File: src/rtl/mc_controller.sv
// Multicycle control unit for the ARM-subset datapath: instruction decode,
// per-instruction state sequencing, NZCV flag register and condition gating.
module mc_controller #(
  parameter logic [3:0] RESET_FLAGS = 4'b0000,
  parameter bit         EN_MUL      = 1'b1
) (
  input  logic        clk,
  input  logic        reset,
  input  logic [31:0] Instr,
  input  logic [3:0]  ALUFlags,
  output logic        PCWrite,
  output logic        RegWrite,
  output logic        RegWrite2,
  output logic        IRWrite,
  output logic        MemWrite,
  output logic        AdrSrc,
  output logic [1:0]  RegSrc,
  output logic [1:0]  ALUSrcA,
  output logic [1:0]  ALUSrcB,
  output logic [1:0]  ResultSrc,
  output logic [1:0]  ImmSrc,
  output logic [2:0]  ALUControl,
  output logic [3:0]  State
);

  typedef enum logic [3:0] {
    FETCH = 4'd0, DECODE = 4'd1, MEMADR = 4'd2, MEMREAD = 4'd3, MEMWB = 4'd4,
    MEMWRITE = 4'd5, EXECR = 4'd6, EXECI = 4'd7, ALUWB = 4'd8, BRANCH = 4'd9
  } state_t;

  typedef struct packed {
    logic       pcwrite;
    logic       regwrite;
    logic       regwrite2;
    logic       irwrite;
    logic       memwrite;
    logic       adrsrc;
    logic [1:0] regsrc;
    logic [1:0] alusrca;
    logic [1:0] alusrcb;
    logic [1:0] resultsrc;
    logic [1:0] immsrc;
    logic [2:0] alucontrol;
  } ctrl_t;

  state_t     state_reg, state_next;
  ctrl_t      ctrl_reg, ctrl_next, ctrl_out;
  logic [3:0] flags_reg;
  logic       condex_reg;

  logic [1:0] op;
  logic [3:0] cmd;
  logic       s_bit, mul_enc, is_mul, long_mul, is_cmp, dp_known, arith;
  logic       cond_now, cond_eff, writes;
  logic [2:0] alu_dec;
  logic       unused_instr;

  assign op       = Instr[27:26];
  assign cmd      = Instr[24:21];
  assign s_bit    = Instr[20];
  assign mul_enc  = (op == 2'b00) && !Instr[25] && (Instr[7:4] == 4'b1001);
  assign is_mul   = EN_MUL && mul_enc;
  assign long_mul = is_mul && Instr[23];
  assign is_cmp   = !mul_enc && (cmd == 4'b1010);
  assign arith    = !mul_enc && (cmd == 4'b0100 || cmd == 4'b0010 || cmd == 4'b1010);
  assign dp_known = arith || (!mul_enc && (cmd == 4'b0000 || cmd == 4'b1100));
  assign writes   = is_mul || (dp_known && !is_cmp);
  assign unused_instr = ^{Instr[19:8], Instr[3:0]};

  function automatic logic cond_met(input logic [3:0] c, input logic [3:0] f);
    logic n, z, cf, v;
    {n, z, cf, v} = f;
    case (c)
      4'b0000: cond_met = z;
      4'b0001: cond_met = !z;
      4'b0010: cond_met = cf;
      4'b0011: cond_met = !cf;
      4'b0100: cond_met = n;
      4'b0101: cond_met = !n;
      4'b0110: cond_met = v;
      4'b0111: cond_met = !v;
      4'b1000: cond_met = cf && !z;
      4'b1001: cond_met = !cf || z;
      4'b1010: cond_met = (n == v);
      4'b1011: cond_met = (n != v);
      4'b1100: cond_met = !z && (n == v);
      4'b1101: cond_met = z || (n != v);
      4'b1110: cond_met = 1'b1;
      default: cond_met = 1'b0;
    endcase
  endfunction

  assign cond_now = cond_met(Instr[31:28], flags_reg);
  // The state leaving DECODE needs the condition before CondExR has latched it.
  assign cond_eff = (state_reg == DECODE) ? cond_now : condex_reg;

  always_comb begin
    alu_dec = 3'b000;
    if (is_mul) alu_dec = long_mul ? (Instr[22] ? 3'b110 : 3'b101) : 3'b100;
    else begin
      case (cmd)
        4'b0010, 4'b1010: alu_dec = 3'b001;
        4'b0000:          alu_dec = 3'b010;
        4'b1100:          alu_dec = 3'b011;
        default:          alu_dec = 3'b000;
      endcase
    end
  end

  always_comb begin
    state_next = state_reg;
    if (!reset) state_next = FETCH;
    else begin
      case (state_reg)
        FETCH:   state_next = DECODE;
        DECODE: begin
          case (op)
            2'b01:   state_next = MEMADR;
            2'b10:   state_next = BRANCH;
            2'b00:   state_next = Instr[25] ? EXECI : EXECR;
            default: state_next = FETCH;
          endcase
        end
        MEMADR:  state_next = Instr[20] ? MEMREAD : MEMWRITE;
        MEMREAD: state_next = MEMWB;
        EXECR, EXECI: state_next = ALUWB;
        default: state_next = FETCH;
      endcase
    end
  end

  // Outputs are registered: compute the control word of the state being entered.
  always_comb begin
    ctrl_next = '0;
    case (state_next)
      FETCH: begin
        ctrl_next.irwrite = 1'b1;  ctrl_next.pcwrite = 1'b1;
        ctrl_next.alusrca = 2'b01; ctrl_next.alusrcb = 2'b10; ctrl_next.resultsrc = 2'b10;
      end
      DECODE: begin
        ctrl_next.alusrca = 2'b01; ctrl_next.alusrcb = 2'b10; ctrl_next.resultsrc = 2'b10;
      end
      MEMADR: begin
        ctrl_next.alusrcb = 2'b01; ctrl_next.immsrc = 2'b01; ctrl_next.regsrc = 2'b10;
      end
      MEMREAD:  ctrl_next.adrsrc = 1'b1;
      MEMWB: begin
        ctrl_next.resultsrc = 2'b01; ctrl_next.regwrite = cond_eff;
      end
      MEMWRITE: begin
        ctrl_next.adrsrc = 1'b1; ctrl_next.regsrc = 2'b10; ctrl_next.memwrite = cond_eff;
      end
      EXECR:    ctrl_next.alucontrol = alu_dec;
      EXECI: begin
        ctrl_next.alusrcb = 2'b01; ctrl_next.alucontrol = alu_dec;
      end
      ALUWB: begin
        ctrl_next.alucontrol = alu_dec;
        ctrl_next.regwrite   = cond_eff && writes;
        ctrl_next.regwrite2  = cond_eff && long_mul;
      end
      BRANCH: begin
        ctrl_next.regsrc = 2'b01; ctrl_next.alusrcb = 2'b01; ctrl_next.immsrc = 2'b10;
        ctrl_next.resultsrc = 2'b10; ctrl_next.pcwrite = cond_eff;
      end
      default: ctrl_next = '0;
    endcase
  end

  always_ff @(posedge clk) begin
    state_reg <= state_next;
    ctrl_reg  <= ctrl_next;
    if (!reset) begin
      flags_reg  <= RESET_FLAGS;
      condex_reg <= 1'b0;
    end else begin
      if (state_reg == DECODE) condex_reg <= cond_now;
      if ((state_reg == EXECR || state_reg == EXECI) && condex_reg &&
          (dp_known || is_mul) && (s_bit || is_cmp)) begin
        flags_reg[3:2] <= ALUFlags[3:2];
        if (arith) flags_reg[1:0] <= ALUFlags[1:0];
      end
    end
  end

  // While reset is held, enables are off and selects look like FETCH.
  always_comb begin
    ctrl_out = ctrl_reg;
    if (!reset) begin
      ctrl_out = '0;
      ctrl_out.alusrca   = 2'b01;
      ctrl_out.alusrcb   = 2'b10;
      ctrl_out.resultsrc = 2'b10;
    end
  end

  assign PCWrite    = ctrl_out.pcwrite;
  assign RegWrite   = ctrl_out.regwrite;
  assign RegWrite2  = ctrl_out.regwrite2;
  assign IRWrite    = ctrl_out.irwrite;
  assign MemWrite   = ctrl_out.memwrite;
  assign AdrSrc     = ctrl_out.adrsrc;
  assign RegSrc     = ctrl_out.regsrc;
  assign ALUSrcA    = ctrl_out.alusrca;
  assign ALUSrcB    = ctrl_out.alusrcb;
  assign ResultSrc  = ctrl_out.resultsrc;
  assign ImmSrc     = ctrl_out.immsrc;
  assign ALUControl = ctrl_out.alucontrol;
  assign State      = state_reg;

endmodule

File: config.mk
export PLATFORM = asap7
export DESIGN_NAME = mc_controller
export DESIGN_NICKNAME = d
export VERILOG_FILES = /design/src/rtl/mc_controller.sv
export SDC_FILE = /design/constraint.sdc
export NUM_CORES = 1
export LEC_CHECK = 0
export ABC_AREA = 1
export BUFFER_PORTS_ARGS = -buffer_cell BUFx2_ASAP7_75t_R
export CAP_MARGIN = 20
export CELL_PAD_IN_SITES_DETAIL_PLACEMENT = 1
export CELL_PAD_IN_SITES_GLOBAL_PLACEMENT = 1
export CORE_UTILIZATION = 38
export CORNER = TC
export CTS_CLUSTER_DIAMETER = 25
export DETAILED_ROUTE_END_ITERATION = 7
export PLACE_DENSITY_LB_ADDON = 0.1
export SETUP_SLACK_MARGIN = 10.0
export SKIP_CTS_REPAIR_TIMING = 1
export SLEW_MARGIN = 5
export SYNTH_ARGS = -nofsm -noshare
export SYNTH_HDL_FRONTEND = slang
export SYNTH_SLANG_ARGS = --single-unit
File: constraint.sdc
# times in ps, capacitances in fF
create_clock -name clk -period 300 [get_ports clk]
set_input_delay 30 -clock clk [delete_from_list [all_inputs] [get_ports clk]]
set_output_delay 30 -clock clk [all_outputs]
set_load 0.5 [all_outputs]
==> flow_summary_export.csv, run 1 <==
group,metric,value,unit
outcome,status,"finished, final reports clean",
finish,drive_above_1_share,0.343,
critical_path,endpoint_kind,"flip-flop",
global_routing,m3_usage,0.101,
finish,area_delta_synth_final,23.5,%
critical_path,worstRegToRegCells,9,
clock_network,insertion_delay,51,ps
critical_path,cp_max_fo,5,
place,gp_congestion,0.505,
global_routing,grt_pass1_wl,672,um
clock_network,cts_max_path_buffers,2,
routing,avgRoutedWirePerCell,1.28,um
critical_path,critPathArrivalTime,313,ps
place,portBuffers,43,
power,p_sw,0.0686,mW
place,place_ws,25.3,ps
sta,fmax,3630,MHz
logic_synthesis,yosys.area_share.adder,0,
logic_synthesis,synth.top_cells.by_count,"42 x NOR2x1, 27 x DFFHQNx1, 26 x INVx1, 26 x NAND2x1, 15 x OAI21x1",
power,powerDensity,8060,mW/mm^2
global_routing,grt_max_degree,17,
logic_synthesis,synth_cell_types,26,
logic_synthesis,syn_nets,236,
clock_network,cts_max_level,1,
logic_synthesis,async_reset_ff_frac,0,
sta,setup_slack,24.8,ps
global_routing,grt_usage,0.0533,
min_path,min-delay-start,"ALUFlags[2]",
critical_path,cpLargestDelayFamily,"simple AND/OR/NAND/NOR gates",
sta,setup_tns,0,ps
routing,ant_nets,0,
floorplan,die_x,9.80,um
min_path,whs_path_depth,4,
power,seqPwrFrac,0.516,
routing,dr.pass1.iters,2,
critical_path,crit_slowest_cell,"DFFHQNx1",
floorplan,die_h,9.80,um
global_routing,grt_overflow,0,
logic_synthesis,synth-simple-area-share,0.395,
critical_path,worst-setup-path-type,"reg -> reg",
finish,num_antenna_cells,0,
critical_path,path_cells,"NAND2x2 > NOR2x1 > NAND2x1 > OAI21x1 > NAND2x2 > NAND2x2 > INVx2 > NAND2x1 > AOI21x1",
routing,detail_route.iter0.violations,16,
clock_network,root_buffer,"BUFx2",
logic_synthesis,synth_comb_area_leader,"simple AND/OR/NAND/NOR gates",
floorplan,rows,28,
power,pwr-share-clk,0.242,
finish,fillers,451,
clock_network,clk_pin_slew,44,ps
critical_path,crit_path_max_incr_delay,73,ps
clock_network,cts_sinks,27,
critical_path,r2r_slack,25,ps
sta,slew_headroom,0.794,
sta,finalCritPeriodShare,0.917,
power,combinationalPowerShare,0.243,
min_path,hold_class,"in -> reg",
logic_synthesis,synth_xor_xnor_area_share,0.0139,
logic_synthesis,ys_top_cells_by_area,"DFFHQNx1 34%, NOR2x1 16%, NAND2x1 9.8%, OAI21x1 7.6%, AOI21x1 5.0%",
sta,worst_pin_slew,65.9,ps
logic_synthesis,synth_top_area_frac,0.340,
sta,rsz0062_at_grt,"false",
sta,drv_slew,0,
logic_synthesis,synthCells,198,
finish,nets,287,
place,dp_hpwl,340,um
logic_synthesis,synth-seq-cells,27,
power,p_int,0.162,mW
power,vdd_drop_max,0.00267,V
sta,setup_violations,0,
critical_path,crit-reg2reg-launch,"State[2]$_DFF_P_",
clock_network,tritoncts,"done",
routing,num_vias,1613,
global_routing,grt_pass1_vias,1653,
logic_synthesis,synth_area,23.1,sq um
floorplan,start_util,0.396,
routing,drc,0,
critical_path,cpMostUsedCell,"NAND2x2",
routing,routed_wl,388,um
global_routing,use_m2,0.116,
critical_path,cp_num_buf_inv,1,
critical_path,cp_data_required_time,338,ps
critical_path,critPathLaunchType,"flip-flop",
min_path,min_to,"flags_reg[2]$_SDFFE_PN0P_",
power,p_sw_frac,0.298,
power,leakage,24.1,nW
sta,finClkSkew,4.24,ps
critical_path,r2r-end,"ctrl_reg[0]$_SDFF_PN0_",
finish,largest_reg_flops,18,
sta,final.min_clock_period,275,ps
finish,design_area,28.6,sq um
logic_synthesis,synth.largest_area_cell,"DFFHQNx1",
logic_synthesis,synthFlopType,"DFFHQNx1",
global_routing,grt-busiest-layer,"M2",
floorplan,die-area,96.0,sq um
logic_synthesis,yosysWarnings,1,
flow_run,maxCapViolations,0,
floorplan,coreArea,58.4,sq um
logic_synthesis,ys_seq_area_frac,0.340,
logic_synthesis,syn_avg_cell_area,0.117,sq um
sta,finalHoldViolations,0,
floorplan,ios,61,
logic_synthesis,yosysMostFrequentCell,"NOR2x1",
place,placed_area,27.8,sq um
routing,viasPerCell,5.31,
logic_synthesis,synth-compound-area-share,0.173,
clock_network,cts_inserted_buffers,3,
global_routing,use_m4,0.0189,
stage by stage:
| step | hold slack, ps | instances | total power, mW | util |
|---|---|---|---|---|
| 2_1_floorplan | 34.7 | 198 | 0.164 | - |
| 3_3_place_gp | 53.5 | 295 | 0.179 | 0.476 |
| 3_5_place_dp | 53.6 | 295 | 0.179 | 0.476 |
| 4_1_cts | -10.7 | 299 | 0.231 | 0.483 |
| 5_1_grt | 4.15 | 304 | 0.239 | 0.489 |
| 6_report | 7.26 | 304 | 0.230 | 0.489 |
power by group through the flow:
stage | Combinational (mW) | Clock [mW] | Sequential (mW)
finish | 0.0559 | 0.0556 | 0.119
global route | 0.0598 | 0.0599 | 0.119
CTS | 0.0555 | 0.0566 | 0.119
detailed placement | 0.0555 | 0 | 0.124
global placement | 0.0552 | 0 | 0.124
floorplan | 0.0408 | 0 | 0.124
cell families after synthesis:
logic type,Yosys count
compound gates,36
flops,27
other cells,1
simple gates,97
buf+inv,35
xor+xnor,2
routing by layer:
metal	part of all wire	wire, um	up-vias
M6	0	0	0
M3	0.46	178	56
M4	0.057	22	23
M2	0.43	168	827
M7	0	0	-
M1	-	-	707
M5	0.046	18	0
placed cells by master (no fill, tap or decap), drive strengths merged:
master and n:
AND2 9, AND3 3, AO21 4, AOI21 10
BUF 54, DFFHQN 27, INV 31, NAND2 31
NAND3 2, NOR2 43, NOR3 1, OA21 6
OA211 1, OAI21 15, OR2 2, OR3 4
OR4 2, TIELO 1, XNOR2 1, XOR2 1
worst min-delay path, cell delays in order:
cell and delay [ps]:
BUFx2 15, BUFx2 17, INVx1 8, AOI21x1 9
worst max path at each step:
stage	from	endpoint	cells after the start
after CTS	State[2]$_DFF_P_	ctrl_reg[2]$_SDFF_PN0_	9
after global placement	State[2]$_DFF_P_	ctrl_reg[1]$_SDFF_PN0_	9
after global routing	State[2]$_DFF_P_	ctrl_reg[2]$_SDFF_PN0_	9
after detailed placement	State[2]$_DFF_P_	ctrl_reg[2]$_SDFF_PN0_	9
final	State[2]$_DFF_P_	ctrl_reg[0]$_SDFF_PN0_	9
after floorplan	State[2]$_DFF_P_	ctrl_reg[2]$_SDFF_PN0_	9
final cells by class:
cell class	instances	area, sq um	area share
clock buffers	4	0.423	0.0148
inverters	31	1.44	0.0505
multi-input cells	135	13.5	0.471
flip-flops and latches	27	7.87	0.276
well taps	56	1.63	0.0572
tie cells	1	0.0437	0.00153
repair buffers	50	3.69	0.129
(Power assumes the default switching activity.)
==> run 2: changes to the inputs <==
--- a/config.mk
+++ b/config.mk
@@ -6,14 +6,15 @@
 export NUM_CORES = 1
 export LEC_CHECK = 0
 export ABC_AREA = 1
-export BUFFER_PORTS_ARGS = -buffer_cell BUFx2_ASAP7_75t_R
 export CAP_MARGIN = 20
 export CELL_PAD_IN_SITES_DETAIL_PLACEMENT = 1
 export CELL_PAD_IN_SITES_GLOBAL_PLACEMENT = 1
-export CORE_UTILIZATION = 38
+export CORE_ASPECT_RATIO = 0.7
+export CORE_UTILIZATION = 45
 export CORNER = TC
 export CTS_CLUSTER_DIAMETER = 25
 export DETAILED_ROUTE_END_ITERATION = 7
+export DONT_BUFFER_PORTS = 1
 export PLACE_DENSITY_LB_ADDON = 0.1
 export SETUP_SLACK_MARGIN = 10.0
 export SKIP_CTS_REPAIR_TIMING = 1
==> flow_summary_export.csv, run 2 (same netlist as run 1, synthesis figures left out) <==
group,metric,value,unit
outcome,status,"finished, final reports clean",
critical_path,cp_num_buf_inv,2,
critical_path,endpoint_kind,"flip-flop",
sta,rsz0062_at_grt,"false",
clock_network,insertion_delay,51,ps
sta,setup_violations,0,
flow_run,maxCapViolations,0,
place,place_inst,237,
critical_path,critPathLaunchType,"flip-flop",
sta,finClkSkew,4.85,ps
critical_path,worst-setup-path-type,"reg -> reg",
critical_path,crit_slowest_cell,"DFFHQNx1",
critical_path,crit_path_max_incr_delay,70,ps
global_routing,grt_overflow,0,
clock_network,cts_max_level,1,
sta,slew_headroom,0.797,
floorplan,ios,61,
floorplan,die_x,10.6,um
finish,num_antenna_cells,0,
finish,fin_cells,259,
finish,ff_latch_area,7.87,sq um
routing,drc,0,
routing,detail_route.iter0.violations,16,
critical_path,path_cells,"INVx3 > NAND2x2 > NOR2x1 > NAND2x1 > OAI21x1 > NAND2x2 > NAND2x2 > INVx2 > NAND2x1 > AOI21x1",
finish,design_area,25.9,sq um
place,placed_area,24.1,sq um
routing,ant_nets,0,
place,dp_hpwl,363,um
place,portBuffers,0,
global_routing,grt-busiest-layer,"M2",
floorplan,rows,21,
sta,whs,7.53,ps
sta,setup_slack,23.7,ps
routing,routed_wl,426,um
power,combinationalPowerShare,0.219,
global_routing,grt_pass1_vias,1489,
sta,drv_slew,0,
floorplan,die-area,84.5,sq um
critical_path,cpMostUsedCell,"NAND2x2",
finish,area_delta_synth_final,12.2,%
floorplan,start_util,0.478,
routing,avgRoutedWirePerCell,1.64,um
clock_network,cts_sinks,27,
clock_network,tritoncts,"done",
finish,final_common_cell,"NOR2x1",
power,pwr-share-clk,0.251,
global_routing,use_m2,0.140,
sta,finalCritPeriodShare,0.921,
global_routing,m3_usage,0.105,
place,gp_congestion,0.507,
global_routing,grt_max_degree,17,
routing,num_vias,1570,
power,power,0.224,mW
sta,finalHoldViolations,0,
sta,final.min_clock_period,276,ps
critical_path,cp_max_fo,5,
finish,multiInputGateArea,13.5,sq um
global_routing,grt_pass1_wl,682,um
power,p_int,0.158,mW
finish,nets,256,
power,p_sw,0.0659,mW
power,p_sw_frac,0.295,
sta,fmax,3620,MHz
power,vdd_drop_max,0.00278,V
finish,largest_reg_flops,18,
clock_network,clk_pin_slew,46,ps
sta,setup_tns,0,ps
global_routing,grt_usage,0.0621,
power,powerDensity,8630,mW/mm^2
routing,dr.pass1.iters,2,
critical_path,cp_data_required_time,338,ps
critical_path,cpLargestDelayFamily,"simple AND/OR/NAND/NOR gates",
clock_network,cts_max_path_buffers,2,
clock_network,cts_inserted_buffers,3,
finish,fillers,368,
finish,drive_above_1_share,0.249,
power,leakage,21.2,nW
power,seqPwrFrac,0.530,
sta,worst_pin_slew,65.1,ps
clock_network,root_buffer,"BUFx2",
floorplan,die_h,8.00,um
finish,layout_common_cells,"42 x NOR2x1, 27 x DFFHQNx1, 26 x INVx1, 26 x NAND2x1, 16 x BUFx2",
place,place_ws,13.6,ps
finish,final_core_util,0.536,
min_path,hold_class,"in -> reg",
floorplan,coreArea,48.4,sq um
critical_path,critPathArrivalTime,314,ps
routing,viasPerCell,6.06,
global_routing,use_m4,0.0273,
run 2: routing by layer:
metal | vias to the layer above | routed length (um) | share of wire
M7 | - | 0 | 0
M6 | 0 | 0 | 0
M5 | 0 | 36 | 0.085
M4 | 30 | 40 | 0.094
M3 | 83 | 172 | 0.40
M2 | 812 | 176 | 0.41
M1 | 645 | - | -
run 2: power by group through the flow:
stage          clock network (mW)  logic [mW]  registers, mW
2_1_floorplan                   0      0.0408          0.124
3_3_place_gp                    0      0.0428          0.124
3_5_place_dp                    0      0.0435          0.124
4_1_cts                    0.0568      0.0436          0.119
5_1_grt                    0.0595      0.0519          0.119
6_report                   0.0562      0.0490          0.119
run 2: cell type report:
class | count | share of cell area
inverter | 31 | 0.0556
timing repair buffer | 19 | 0.0568
multi-input combinational | 135 | 0.519
clock buffer | 4 | 0.0163
tap | 42 | 0.0472
sequential | 27 | 0.304
tie | 1 | 0.00169
run 2: worst reg2reg max path, stage by stage (launching register included):
cell and delay (ps):
DFFHQNx1 70, INVx3 16, NAND2x2 14, NOR2x1 21, NAND2x1 20, OAI21x1 26
NAND2x2 27, NAND2x2 20, INVx2 15, NAND2x1 18, AOI21x1 17
run 2: worst paths after layout:
path,end,cells past startpoint,slack [ps],start
worst max-delay path,ctrl_reg[0]$_SDFF_PN0_,10,24,State[0]$_DFF_P_
worst min-delay path,flags_reg[2]$_SDFFE_PN0P_,4,8,ALUFlags[2]
worst max register to register,ctrl_reg[0]$_SDFF_PN0_,10,24,State[0]$_DFF_P_
worst min register to register,flags_reg[1]$_SDFFE_PN0P_,2,78,flags_reg[1]$_SDFFE_PN0P_
